<file path="src/rtl/ecdsa_pkg.sv">
// Shared definitions for the EC scalar-multiplier front end: curve order,
// frame geometry and the loader state encoding.
package ecdsa_pkg;

    localparam logic [255:0] CURVE_N =
        256'hFFFFFFFF_FFFFFFFF_FFFFFFFF_FFFFFFFE_BAAEDCE6_AF48A03B_BFD25E8C_D0364141;

    localparam int WORDS_PER_COORD = 8;
    localparam int WORDS_IN        = 24;
    localparam int WORDS_OUT       = 16;

    localparam logic [4:0] PY_FIRST_IDX = 5'(WORDS_PER_COORD);
    localparam logic [4:0] K_FIRST_IDX  = 5'(2 * WORDS_PER_COORD);
    localparam logic [4:0] LAST_IN_IDX  = 5'(WORDS_IN - 1);
    localparam logic [3:0] LAST_OUT_IDX = 4'(WORDS_OUT - 1);

    typedef enum logic [2:0] {
        ST_LOAD  = 3'd0,
        ST_CHECK = 3'd1,
        ST_FIRE  = 3'd2,
        ST_WAIT  = 3'd3,
        ST_SEND  = 3'd4
    } loader_state_e;

    // Pick 32-bit word idx (LSW = 0) out of the packed {Ry, Rx} result.
    function automatic logic [31:0] word_of(input logic [511:0] vec, input logic [3:0] idx);
        return vec[{idx, 5'b00000} +: 32];
    endfunction

endpackage

</file>
<file path="src/rtl/k_range_check.sv">
// Combinational scalar range test: valid when 0 < k < N (unsigned 256-bit).
module k_range_check
    import ecdsa_pkg::*;
#(
    parameter logic [255:0] N = CURVE_N
) (
    input  logic [255:0] i_k,
    output logic         o_valid
);

    assign o_valid = (i_k != 256'd0) && (i_k < N);

endmodule

</file>
<file path="src/rtl/scalar_mul_loader.sv">
// Word-serial loader/unloader wrapped around the 256-bit EC scalar multiplier.
// Build macro KRANGE_CHECK_EN enables the 0 < k < N check and the err pulse.
module scalar_mul_loader
    import ecdsa_pkg::*;
#(
    parameter logic [255:0] N = CURVE_N
) (
    input  logic         clk,
    input  logic         rst_n,
    input  logic         in_valid,
    output logic         in_ready,
    input  logic [31:0]  in_data,
    output logic         out_valid,
    input  logic         out_ready,
    output logic [31:0]  out_data,
    output logic         out_last,
    output logic         err,
    output logic         busy,
    output logic [255:0] mul_Px,
    output logic [255:0] mul_Py,
    output logic [255:0] mul_k,
    output logic         mul_in_valid,
    input  logic [255:0] mul_Rx,
    input  logic [255:0] mul_Ry,
    input  logic         mul_out_valid
);

    loader_state_e r_state;
    loader_state_e w_next_state;

    logic [4:0]   r_in_cnt;
    logic [3:0]   r_out_cnt;
    logic [255:0] r_px;
    logic [255:0] r_py;
    logic [255:0] r_k;
    logic [511:0] r_res;
    logic [31:0]  r_out_data;
    logic         r_out_last;
    logic         r_in_ready;
    logic         r_out_valid;
    logic         r_err;
    logic         r_busy;
    logic         r_mul_in_valid;

    logic         w_in_fire;
    logic         w_out_fire;
    logic         w_resp;
    logic         w_enter_load;
    logic         w_k_ok;
    logic [7:0]   w_slot;
    logic [3:0]   w_out_next_idx;

    assign w_in_fire      = in_valid && r_in_ready;
    assign w_out_fire     = r_out_valid && out_ready;
    assign w_resp         = (r_state == ST_WAIT) && mul_out_valid;
    assign w_enter_load   = (r_state != ST_LOAD) && (w_next_state == ST_LOAD);
    assign w_slot         = {r_in_cnt[2:0], 5'b00000};
    assign w_out_next_idx = r_out_cnt + 4'd1;

`ifdef KRANGE_CHECK_EN
    k_range_check #(.N(N)) u_k_range_check (
        .i_k     (r_k),
        .o_valid (w_k_ok)
    );
`else
    // Without the range check every scalar is forwarded; CHECK still costs one cycle.
    assign w_k_ok = 1'b1;
`endif

    // State register.
    always_ff @(posedge clk or negedge rst_n) begin
        if (!rst_n) begin
            r_state <= ST_LOAD;
        end else begin
            r_state <= w_next_state;
        end
    end

    // Next-state decode.
    always_comb begin
        w_next_state = r_state;
        case (r_state)
            ST_LOAD: begin
                if (w_in_fire && (r_in_cnt == LAST_IN_IDX)) begin
                    w_next_state = ST_CHECK;
                end else begin
                    w_next_state = ST_LOAD;
                end
            end
            ST_CHECK: begin
                if (w_k_ok) begin
                    w_next_state = ST_FIRE;
                end else begin
                    w_next_state = ST_LOAD;
                end
            end
            ST_FIRE: w_next_state = ST_WAIT;
            ST_WAIT: begin
                if (mul_out_valid) begin
                    w_next_state = ST_SEND;
                end else begin
                    w_next_state = ST_WAIT;
                end
            end
            ST_SEND: begin
                if (w_out_fire && (r_out_cnt == LAST_OUT_IDX)) begin
                    w_next_state = ST_LOAD;
                end else begin
                    w_next_state = ST_SEND;
                end
            end
            default: w_next_state = ST_LOAD;
        endcase
    end

    // Handshake and status flags, registered from the next state so they align with it.
    always_ff @(posedge clk or negedge rst_n) begin
        if (!rst_n) begin
            r_in_ready     <= 1'b0;
            r_out_valid    <= 1'b0;
            r_busy         <= 1'b0;
            r_mul_in_valid <= 1'b0;
            r_err          <= 1'b0;
        end else begin
            r_in_ready     <= (w_next_state == ST_LOAD);
            r_out_valid    <= (w_next_state == ST_SEND);
            r_busy         <= (w_next_state != ST_LOAD);
            r_mul_in_valid <= (w_next_state == ST_FIRE);
            r_err          <= (r_state == ST_CHECK) && !w_k_ok;
        end
    end

    // Word counters, cleared whenever the FSM returns to LOAD.
    always_ff @(posedge clk or negedge rst_n) begin
        if (!rst_n) begin
            r_in_cnt  <= 5'd0;
            r_out_cnt <= 4'd0;
        end else if (w_enter_load) begin
            r_in_cnt  <= 5'd0;
            r_out_cnt <= 4'd0;
        end else begin
            if (w_in_fire) begin
                r_in_cnt <= r_in_cnt + 5'd1;
            end
            if (w_out_fire) begin
                r_out_cnt <= w_out_next_idx;
            end
        end
    end

    // Operand assembly: each accepted word lands in its 32-bit slot of Px, Py or k.
    always_ff @(posedge clk or negedge rst_n) begin
        if (!rst_n) begin
            r_px <= '0;
            r_py <= '0;
            r_k  <= '0;
        end else if (w_in_fire) begin
            if (r_in_cnt < PY_FIRST_IDX) begin
                r_px[w_slot +: 32] <= in_data;
            end else if (r_in_cnt < K_FIRST_IDX) begin
                r_py[w_slot +: 32] <= in_data;
            end else begin
                r_k[w_slot +: 32] <= in_data;
            end
        end
    end

    // Result capture and output word sequencing; data only moves on an accepted beat.
    always_ff @(posedge clk or negedge rst_n) begin
        if (!rst_n) begin
            r_res      <= '0;
            r_out_data <= 32'd0;
            r_out_last <= 1'b0;
        end else if (w_resp) begin
            r_res      <= {mul_Ry, mul_Rx};
            r_out_data <= mul_Rx[31:0];
            r_out_last <= 1'b0;
        end else if (w_out_fire) begin
            if (r_out_cnt == LAST_OUT_IDX) begin
                r_out_last <= 1'b0;
            end else begin
                r_out_data <= word_of(r_res, w_out_next_idx);
                r_out_last <= (w_out_next_idx == LAST_OUT_IDX);
            end
        end
    end

    assign in_ready     = r_in_ready;
    assign out_valid    = r_out_valid;
    assign out_data     = r_out_data;
    assign out_last     = r_out_last;
    assign err          = r_err;
    assign busy         = r_busy;
    assign mul_Px       = r_px;
    assign mul_Py       = r_py;
    assign mul_k        = r_k;
    assign mul_in_valid = r_mul_in_valid;

endmodule

</file>
<file path="config.mk">
export PLATFORM = asap7
export DESIGN_NAME = scalar_mul_loader
export DESIGN_NICKNAME = d
export VERILOG_FILES = /design/src/rtl/ecdsa_pkg.sv /design/src/rtl/k_range_check.sv /design/src/rtl/scalar_mul_loader.sv
export SDC_FILE = /design/constraint.sdc
export NUM_CORES = 2
export LEC_CHECK = 0
export ABC_AREA = 1
export BUFFER_PORTS_ARGS = -buffer_cell BUFx2_ASAP7_75t_R
export CORE_ASPECT_RATIO = 0.6
export CORE_UTILIZATION = 50
export CORNER = BC
export DETAILED_ROUTE_END_ITERATION = 10
export HOLD_SLACK_MARGIN = 10.0
export PLACE_DENSITY = 0.8
export SLEW_MARGIN = 0
export SYNTH_ARGS = -nofsm -noshare
export SYNTH_HDL_FRONTEND = slang
export SYNTH_SLANG_ARGS = --single-unit
</file>
<file path="constraint.sdc">
# times in ps, capacitances in fF
create_clock -name clk -period 270 [get_ports clk]
set_input_delay 27 -clock clk [delete_from_list [all_inputs] [get_ports clk]]
set_output_delay 27 -clock clk [all_outputs]
set_load 3 [all_outputs]
</file>
<file path="asap7_excerpts/config.mk">
# Some lines of asap7/config.mk
# A value set with ?= is a default, which the design's own settings replace.
export DONT_USE_CELLS          = *x1p*_ASAP7* *xp*_ASAP7*
export DONT_USE_CELLS          += SDF* ICG*
export IO_PLACER_H             ?= M4
export IO_PLACER_V             ?= M5
export MIN_ROUTING_LAYER       ?= M2
export MIN_CLK_ROUTING_LAYER   ?= M4
export MAX_ROUTING_LAYER       ?= M7
</file>
<file path="asap7_excerpts/tech.lef">
# Some lines of asap7/lef/asap7_tech_1x_201209.lef
LAYER M1
  TYPE ROUTING ;
  DIRECTION VERTICAL ;
  PITCH 0.036 ;
  WIDTH 0.018 ;
END M1
LAYER M2
  TYPE ROUTING ;
  DIRECTION HORIZONTAL ;
  WIDTH 0.018 ;
  PITCH 0.045 0.036 ;
END M2
LAYER M3
  TYPE ROUTING ;
  DIRECTION VERTICAL ;
  PITCH 0.036 ;
  WIDTH 0.018 ;
END M3
LAYER M4
  TYPE ROUTING ;
  DIRECTION HORIZONTAL ;
  PITCH 0.048 ;
  WIDTH 0.024 ;
END M4
LAYER M5
  TYPE ROUTING ;
  DIRECTION VERTICAL ;
  PITCH 0.048 ;
  WIDTH 0.024 ;
END M5
LAYER M6
  TYPE ROUTING ;
  DIRECTION HORIZONTAL ;
  PITCH 0.064 ;
  WIDTH 0.032 ;
END M6
LAYER M7
  TYPE ROUTING ;
  DIRECTION VERTICAL ;
  PITCH 0.064 ;
  WIDTH 0.032 ;
  TYPE ROUTING ;
  DIRECTION VERTICAL ;
END M7
# Some lines of asap7/lef/asap7sc7p5t_28_R_1x_220121a.lef
SITE asap7sc7p5t
  CLASS CORE ;
  SIZE 0.054 BY 0.270 ;
END asap7sc7p5t
</file>
<file path="asap7_excerpts/setRC.tcl">
# Some lines of asap7/setRC.tcl
# kohm/um and fF/um, for estimates until the routed wires are extracted.
set_layer_rc -layer M2 -resistance 4.62311E-02 -capacitance 1.84542E-01
set_layer_rc -layer M3 -resistance 3.63251E-02 -capacitance 1.53955E-01
set_layer_rc -layer M4 -resistance 2.03083E-02 -capacitance 1.89434E-01
set_layer_rc -layer M5 -resistance 1.93005E-02 -capacitance 1.71593E-01
set_layer_rc -layer M6 -resistance 1.18619E-02 -capacitance 1.76146E-01
set_layer_rc -layer M7 -resistance 1.25311E-02 -capacitance 1.47030E-01
set_wire_rc -signal -resistance 3.23151E-02 -capacitance 1.73323E-01
set_wire_rc -clock -resistance 5.13971E-02 -capacitance 1.44549E-01
</file>
<file path="asap7_excerpts/cells.lib">
/* Parts of the Liberty data used for synthesis and timing (excerpt, values as in the source). It
   holds, for a selection of cell families, the type with the most instances after synthesis. It
   also covers part of the worst setup path after layout. Delay tables are given for some arcs of
   that path. The other tables are samples, cut to their first index points. Units and nominal
   conditions, the same in each file, are given once. Everything else is left out. */
/* asap7/lib/NLDM/asap7sc7p5t_AO_RVT_FF_nldm_211120.lib.gz */
library (asap7sc7p5t_AO_RVT_FF_nldm_211120) {
  delay_model : table_lookup;
  capacitive_load_unit (1,ff);
  leakage_power_unit : "1pW";
  time_unit : "1ps";
  voltage_unit : "1V";
  input_threshold_pct_fall : 50;
  input_threshold_pct_rise : 50;
  nom_temperature : 0;
  nom_voltage : 0.77;
  output_threshold_pct_fall : 50;
  output_threshold_pct_rise : 50;
  slew_lower_threshold_pct_fall : 10;
  slew_lower_threshold_pct_rise : 10;
  slew_upper_threshold_pct_fall : 90;
  slew_upper_threshold_pct_rise : 90;
  operating_conditions (PVT_0P77V_0C) {
    process : 1;
    temperature : 0;
    voltage : 0.77;
  }
  lu_table_template (delay_template_7x7_x1) {
    variable_1 : input_net_transition;
    variable_2 : total_output_net_capacitance;
  }
  cell (AO21x1_ASAP7_75t_R) {
    area : 0.08748;
    leakage_power () {
      value : 82.0151;
    }
    pin (Y) {
      direction : output;
      function : "(A1 * A2) + (B)";
    }
    pin (A1) {
      direction : input;
      capacitance : 0.620008;
      rise_capacitance : 0.620008;
      fall_capacitance : 0.611597;
    }
    pin (A2) {
      direction : input;
      capacitance : 0.634173;
      rise_capacitance : 0.634173;
      fall_capacitance : 0.634001;
    }
    pin (B) {
      direction : input;
      capacitance : 0.634463;
      rise_capacitance : 0.626818;
      fall_capacitance : 0.634463;
    }
  }
  cell (AOI21x1_ASAP7_75t_R) {
    area : 0.11664;
    pin (Y) {
      direction : output;
      function : "(!A1 * !B) + (!A2 * !B)";
      timing () {
        related_pin : "A1";
        timing_sense : negative_unate;
        timing_type : combinational;
        cell_rise (delay_template_7x7_x1) {
          index_1 ("5, 10, 20, 40, 80, 160, 320");
          index_2 ("0.36, 0.72, 1.44, 2.88, 5.76, 11.52, 23.04");
          values ( \
            "5.96814, 7.00437, 8.97875, 12.7661, 20.1556, 34.7842, 63.9627", \
            "6.90835, 8.06032, 10.0689, 13.8955, 21.3279, 36.0135, 65.1987", \
            "8.19471, 9.52115, 11.8893, 16.1288, 23.6446, 38.3999, 67.5834", \
            "10.0914, 11.7436, 14.5985, 19.5889, 28.0893, 42.9824, 72.2318", \
            "12.8026, 14.9031, 18.5292, 24.7752, 35.0048, 51.9836, 82.2085", \
            "16.9301, 19.694, 24.4606, 32.3027, 45.0723, 65.3918, 100.019", \
            "23.0616, 26.7893, 33.0203, 43.1364, 59.5542, 85.3671, 126.967" \
          );
        }
      }
    }
    pin (A1) {
      direction : input;
      capacitance : 1.23979;
      rise_capacitance : 1.22328;
      fall_capacitance : 1.23979;
    }
    pin (A2) {
      direction : input;
      capacitance : 1.08977;
      rise_capacitance : 1.08884;
      fall_capacitance : 1.08977;
    }
    pin (B) {
      direction : input;
      capacitance : 1.24162;
      rise_capacitance : 1.24162;
      fall_capacitance : 1.23913;
    }
  }
}
/* asap7/lib/NLDM/asap7sc7p5t_INVBUF_RVT_FF_nldm_220122.lib.gz */
library (asap7sc7p5t_INVBUF_RVT_FF_nldm_211120) {
  lu_table_template (delay_template_7x7_x1) {
    variable_1 : input_net_transition;
    variable_2 : total_output_net_capacitance;
  }
  cell (BUFx6f_ASAP7_75t_R) {
    area : 0.1458;
    pin (Y) {
      direction : output;
      function : "A";
      timing () {
        related_pin : "A";
        timing_sense : positive_unate;
        timing_type : combinational;
        cell_fall (delay_template_7x7_x1) {
          index_1 ("5, 10, 20, 40, 80, 160, 320");
          index_2 ("2.88, 5.76, 11.52, 23.04, 46.08, 92.16, 184.32");
          values ( \
            "11.6621, 13.293, 16.0337, 20.8956, 30.1405, 48.369, 84.7359", \
            "13.3651, 14.9841, 17.745, 22.5971, 31.841, 50.0699, 86.4332", \
            "16.4406, 18.0847, 20.795, 25.6444, 34.9128, 53.1437, 89.5148", \
            "20.8547, 22.59, 25.426, 30.38, 39.6808, 57.9089, 94.2168", \
            "27.0463, 28.9333, 31.9833, 37.1106, 46.4456, 64.7215, 101.006", \
            "35.7222, 37.8226, 41.1084, 46.4533, 55.8543, 74.0139, 110.301", \
            "48.2373, 50.5824, 54.2681, 60.1279, 69.7688, 87.9994, 124.265" \
          );
        }
      }
    }
    pin (A) {
      direction : input;
      capacitance : 1.33316;
      rise_capacitance : 1.33316;
      fall_capacitance : 1.32962;
    }
  }
  cell (INVx1_ASAP7_75t_R) {
    area : 0.04374;
    leakage_power () {
      value : 32.6162;
    }
    pin (Y) {
      direction : output;
      function : "!A";
    }
    pin (A) {
      direction : input;
      capacitance : 0.683716;
      rise_capacitance : 0.683678;
      fall_capacitance : 0.683716;
    }
  }
}
/* asap7/lib/NLDM/asap7sc7p5t_SIMPLE_RVT_FF_nldm_211120.lib.gz */
library (asap7sc7p5t_SIMPLE_RVT_FF_nldm_250407) {
  lu_table_template (delay_template_7x7) {
    variable_1 : input_net_transition;
    variable_2 : total_output_net_capacitance;
  }
  cell (NOR2x1_ASAP7_75t_R) {
    area : 0.08748;
    cell_leakage_power : 45.8729;
    leakage_power () {
      value : 45.8729;
    }
    pin (Y) {
      direction : output;
      function : "(!A * !B)";
      timing () {
        related_pin : "B";
        timing_sense : negative_unate;
        timing_type : combinational;
        cell_fall (delay_template_7x7) {
          index_1 ("5, 10, 20, 40, 80, 160, 320");
          index_2 ("0.72, 1.44, 2.88, 5.76, 11.52, 23.04, 46.08");
          values ( \
            "5.76459, 7.58798, 11.061, 17.8188, 31.1867, 57.8425, 111.108", \
            "7.09374, 9.07232, 12.5792, 19.3799, 32.7821, 59.4597, 112.744", \
            "8.81029, 11.4265, 15.6103, 22.5113, 35.9617, 62.696, 115.993", \
            "11.1162, 14.5169, 20.0074, 28.5541, 42.3803, 69.1332, 122.453", \
            "14.1667, 18.6409, 25.8586, 37.1815, 54.4579, 82.1005, 135.469", \
            "18.2503, 24.149, 33.5791, 48.4299, 71.3225, 106.142, 161.47", \
            "23.5388, 31.4111, 43.8414, 63.4648, 93.5587, 139.744, 209.659" \
          );
        }
      }
    }
    pin (A) {
      direction : input;
      capacitance : 1.08944;
      rise_capacitance : 1.05275;
      fall_capacitance : 1.08944;
    }
    pin (B) {
      direction : input;
      capacitance : 1.10419;
      rise_capacitance : 1.10419;
      fall_capacitance : 1.10223;
    }
  }
}
/* asap7/lib/NLDM/asap7sc7p5t_SEQ_RVT_FF_nldm_220123.lib */
library (asap7sc7p5t_SEQ_RVT_FF_nldm_220123) {
  power_lut_template (passive_power_template_7x1) {
    variable_1 : input_transition_time;
  }
  cell (DFFASRHQNx1_ASAP7_75t_R) {
    area : 0.37908;
    leakage_power () {
      value : 190.671;
    }
    pin (QN) {
      direction : output;
      function : "IQN";
    }
    pin (CLK) {
      direction : input;
      capacitance : 0.503152;
      rise_capacitance : 0.503152;
      fall_capacitance : 0.502958;
      internal_power () {
        when : "(!D * !RESETN * !SETN * !QN)";
        rise_power (passive_power_template_7x1) {
          index_1 ("5, 10, 20");
          values ( \
            "0.3345, 0.32966, 0.324972" \
          );
        }
      }
    }
    pin (D) {
      direction : input;
      capacitance : 0.623429;
      rise_capacitance : 0.623429;
      fall_capacitance : 0.620511;
    }
    pin (RESETN) {
      direction : input;
      capacitance : 0.802909;
      rise_capacitance : 0.802909;
      fall_capacitance : 0.800303;
    }
    pin (SETN) {
      direction : input;
      capacitance : 1.16446;
      rise_capacitance : 1.16211;
      fall_capacitance : 1.16446;
    }
    ff (IQN,IQNN) {
      clear : "!SETN";
      clocked_on : "CLK";
      next_state : "!D";
      preset : "!RESETN";
    }
  }
}
</file>
# Cells and area after synthesis, for the excerpt's cell types
[synth_cell_usage]
columns = ["cell_type", "n", "total_area_um2"]
rows = [
  ["DFFASRHQNx1", 1328, 503.418],
  ["AO21x1", 1287, 112.587],
  ["INVx1", 1156, 50.563],
  ["NOR2x1", 1015, 88.792],
  ["AOI21x1", 97, 11.314],
  ["BUFx6f", 2, 0.292],
  ["other types (23)", 1903, 170.382],
  ["total", 6788, 937.348],
]

# Slew, load and delay along the final worst setup path
# Extracted parasitics: loads include the wires, and delays are computed at the effective capacitance, not at the whole load.
[layout_path_start]
path_type = "flip-flop to flip-flop"
launch_clock_arrival_ps = 85.4
[layout_path_arcs]
columns = ["cell_type", "arc", "edge_in_out", "input_wire_delay_ps", "input_transition_ps", "fanout", "load_cap_fF", "arc_delay_ps"]
rows = [
  ["DFFASRHQNx1", "CLK -> QN", "rise -> rise", 0.0, 17.5, 3, 4.69, 55.7],
  ["BUFx10", "A -> Y", "rise -> rise", 0.4, 39.5, 2, 2.60, 22.9],
  ["BUFx4f", "A -> Y", "rise -> rise", 0.2, 7.5, 7, 13.56, 18.7],
  ["INVx3", "A -> Y", "rise -> fall", 4.4, 28.5, 5, 5.00, 11.5],
  ["BUFx6f", "A -> Y", "fall -> fall", 0.9, 16.3, 22, 35.31, 17.0],
  ["NOR2x1", "B -> Y", "fall -> rise", 36.5, 117.1, 1, 1.84, 24.3],
  ["NOR2x1", "B -> Y", "rise -> fall", 0.3, 33.4, 1, 3.89, 20.9],
  ["NOR2x1", "B -> Y", "fall -> rise", 1.1, 28.1, 1, 1.57, 13.6],
  ["OAI21x1", "A2 -> Y", "rise -> fall", 0.2, 18.0, 1, 1.92, 10.8],
  ["AOI21x1", "A1 -> Y", "fall -> rise", 0.3, 23.2, 1, 2.73, 16.0],
  ["OAI21x1", "A2 -> Y", "rise -> fall", 0.5, 36.3, 1, 1.77, 12.7],
  ["AOI21x1", "A2 -> Y", "fall -> rise", 0.2, 27.8, 1, 0.99, 12.5],
]
[layout_capture]
t_arrival_ps = 367.1
t_required_ps = 336.9
slack_ps = -30.2

==> results.py <==
metrics = {
    "outcome": {
        "status": "finished with violations",
        "violations": "setup timing",
    },
    "power": {
        "vdd_drop_max_v": 0.0160,
        "finalPower_mw": 28.0,
        "p_leak_nw": 743,
        "power_density_nw_per_um2": 21200,
    },
    "synth": {
        "yosys.area_share.adder_pct": 0,
        "synth_comb_area_leader": "simple AND/OR/NAND/NOR gates",
        "ys_top_cells_by_area": "DFFASRHQNx1 54%, AO21x1 12%, NOR2x1 9.5%, AND3x1 6.9%, INVx1 5.4%",
        "synth_top_area_share_pct": 53.7,
        "synthesis.area_sq_um": 937,
        "ys.flop_type": "DFFASRHQNx1",
        "synth_compound_area_share_pct": 16.6,
        "yosysTopAreaCell": "DFFASRHQNx1",
        "async_reset_ff_share_pct": 100,
        "ys_seq_elements": 1328,
        "synthCells": 6788,
        "syn_area_per_cell_sq_um": 0.138,
        "seq_area_frac_synth_pct": 53.7,
        "yosys-top-cells-count": "1328 x DFFASRHQNx1, 1287 x AO21x1, 1156 x INVx1",
        "ys_warn_count": 1,
        "synthMostInstantiatedCell": "DFFASRHQNx1",
        "ys_types": 29,
        "synth-xor-area-share_pct": 0.0342,
        "synth-simple-area-share_pct": 20.0,
    },
    "timing": {
        "hold_viol": 0,
        "fmax_ghz": 3.33,
        "slew_viol_final": 0,
        "tightest_slew_ps": 276,
        "worst_slack_ps": -30.2,
        "relSlewSlack_pct": 13.9,
        "timing.final.crit_share_pct": 111,
        "skew_ps": 15.9,
        "setup_viol": 98,
        "period_needed_ps": 300,
        "grt_setup_unrepaired": "yes",
    },
    "route": {
        "drc_errors": 0,
        "finalWirelength_microns": 47000,
        "drt-initial-drc-count": 4786,
        "drtPass1Iterations": 8,
        "vias": 102000,
        "vias_per_cell": 8.33,
        "routedLengthm2_microns": 9150,
        "dr_wl_m4_microns": 11200,
        "wl_per_cell_microns": 3.82,
        "wl_m3_microns": 20000,
        "drtAntennaViolNets": 0,
    },
    "critical_path": {
        "r2r_setup_slack_ps": -30,
        "required_ps": 337,
        "crit_top_cell": "NOR2x1",
        "cpMaxStageDelayCell": "DFFASRHQNx1",
        "path_cells": "BUFx10 > BUFx4f > INVx3 > BUFx6f > NOR2x1 > NOR2x1 > NOR2x1 > OAI21x1 > AOI21x1 > OAI21x1 > AOI21x1",
        "critical-path-max-stage-delay_ps": 56,
        "start_kind": "flop",
        "crit_start": "r_out_cnt[0]",
        "crit_path_end_kind": "flop",
        "reg2reg_to": "out_data[14]",
        "cp_max_fo": 22,
        "criticalPathCategory": "flop to flop",
        "r2r.worst_path.cells": 11,
        "timing.rr.start": "r_out_cnt[0]",
        "cp.arrival_ps": 367,
    },
    "finish": {
        "finalNonFillerCells": 12300,
        "drive_gt1_share_pct": 37.4,
        "register_area_sq_um": 503,
        "n_fill_cell": 6590,
        "multi_input_area_sq_um": 345,
        "area_delta_synth_final_pct": 41.1,
        "antenna_cells": 0,
        "nets": 12400,
    },
    "cts": {
        "clock_latency_ps": 95,
        "clkTransAtPathRegs_ps": 24,
        "cts_root_buf": "BUFx16f",
        "numClockSinks": 1328,
        "clock_path_buffers": 3,
        "cts_tree": "done",
        "h-tree-depth": 2,
        "numCtsBuffers": 60,
    },
    "global_routing": {
        "grt_pass1_vias": 78800,
        "grt_max_degree": 133,
        "grtUsagem4_pct": 14.8,
        "gr-usage-m2_pct": 43.3,
        "grt_pass1_wl_microns": 54100,
        "grt_use_total_pct": 22.1,
        "overflow": 0,
        "m3_usage_pct": 41.9,
        "grt_busiest_layer": "M2",
    },
    "place": {
        "dp_cells": 9528,
        "port-buffer-count": 1353,
        "dpl.hpwl_microns": 25500,
        "dp_slack_ps": 11.5,
        "gp_congestion": 0.697,
    },
    "worst_hold_path": {
        "min_path_cells": 7,
        "min_path_type": "input port to flop",
        "hold_end": "r_res[162]",
        "min_from": "mul_Rx[162]",
    },
    "floorplan": {
        "die_h_microns": 35.5,
        "core_area_sq_um": 1850,
        "design.die.area_sq_um": 2060,
        "ios": 1355,
        "num_rows": 123,
        "start_util_pct": 50.5,
        "dieWidth_microns": 57.9,
    },
    "run": {
        "cap_violations": 0,
    },
}
-- cells by family (layout without fill, tap and decap cells) --
family,after synthesis,in the layout
AOI/OAI and AO/OA,1648,1648
xor gates and xnor gates,2,2
buffers and inverters,1691,5499
DFF,1328,1328
other,2,1329
and+or+nand+nor,2117,2117
-- power breakdown --
group          total, mW  internal, mW  switching (mW)
Clock               6.29          3.34            2.95
Sequential          8.03          7.43           0.596
Combinational       13.7          4.89            8.79
-- registers in the layout, summed over array words and instances, names as in the netlist, 2 cells and up --
signal     cells
r_out_cnt      4
mul_k        256
out_data      32
r_res        512
r_in_cnt       5
mul_Px       256
r_state        2
mul_Py       256
-- through the flow --
step	TNS, ps	hold slack, ps	area, sq um	utilization (%)
floorplan	0	10.1	995	-
global placement	0	40.5	1090	58.8
detailed placement	0	38.6	1090	58.8
CTS	-1.30	-27.3	1270	68.3
global route	-92.8	7.39	1320	71.3
finish	-1005	3.96	1320	71.3
-- worst max-delay path, delay by kind of cell (launching register included) --
| family | cells | cell delay [ps] |
|---|---|---|
| simple gates | 3 | 59 |
| buf+inv | 4 | 70 |
| compound gates | 4 | 52 |
| flops | 1 | 56 |
-- cell usage in the layout, fill, tap and decap left out, types with 3 or more instances in the layout --
master	instances
BUFx2	3987
DFFASRHQNx1	1328
TIEHIx1	1328
AO21x1	1286
INVx1	1154
NOR2x1	985
AND3x1	734
NAND2x1	295
OAI21x1	194
BUFx3	151
AOI21x1	97
BUFx6f	64
BUFx24	60
OA21x2	33
NOR2x2	32
NAND3x1	32
OAI22x1	32
AND2x2	30
INVx5	13
INVx3	11
BUFx16f	11
BUFx12	10
INVx4	7
BUFx8	6
INVx2	5
BUFx4f	4
AND2x4	3
CKINVDCx6p67	3
BUFx10	3
-- per-layer routing --
metal,vias up,share of wire (%)
M2,48800,19
M3,17400,43
M5,645,12
M7,-,0.55
M6,110,1.1
M4,5319,24
M1,30000,-
-- worst max path at each step --
stage	end	depth (start not counted)
after CTS	out_data[10]	9
after detailed placement	out_data[17]	9
after global routing	out_data[10]	10
after global placement	out_data[17]	9
final	out_data[14]	11
after floorplan	out_data[24]	9
-- layout make-up --
cell class	instances	share of cell area (%)
multi-input combinational	3767	26.1
tap	371	0.818
sequential	1328	38.1
timing repair buffer	4223	24.1
clock buffer	75	2.17
clock inverter	39	0.443
inverter	1162	3.86
tie	1329	4.40
-- repair_timing --
action | CTS | global route
pin swaps | 0 | 21
endpoints found under the hold margin | 1666 | 660
setup buffers | 0 | 12
setup endpoints to repair | 2 | 118
hold buffers | 1929 | 704
gates resized for setup | 2 | 58
gates cloned | 0 | 7
(Power assumes the default switching activity.)
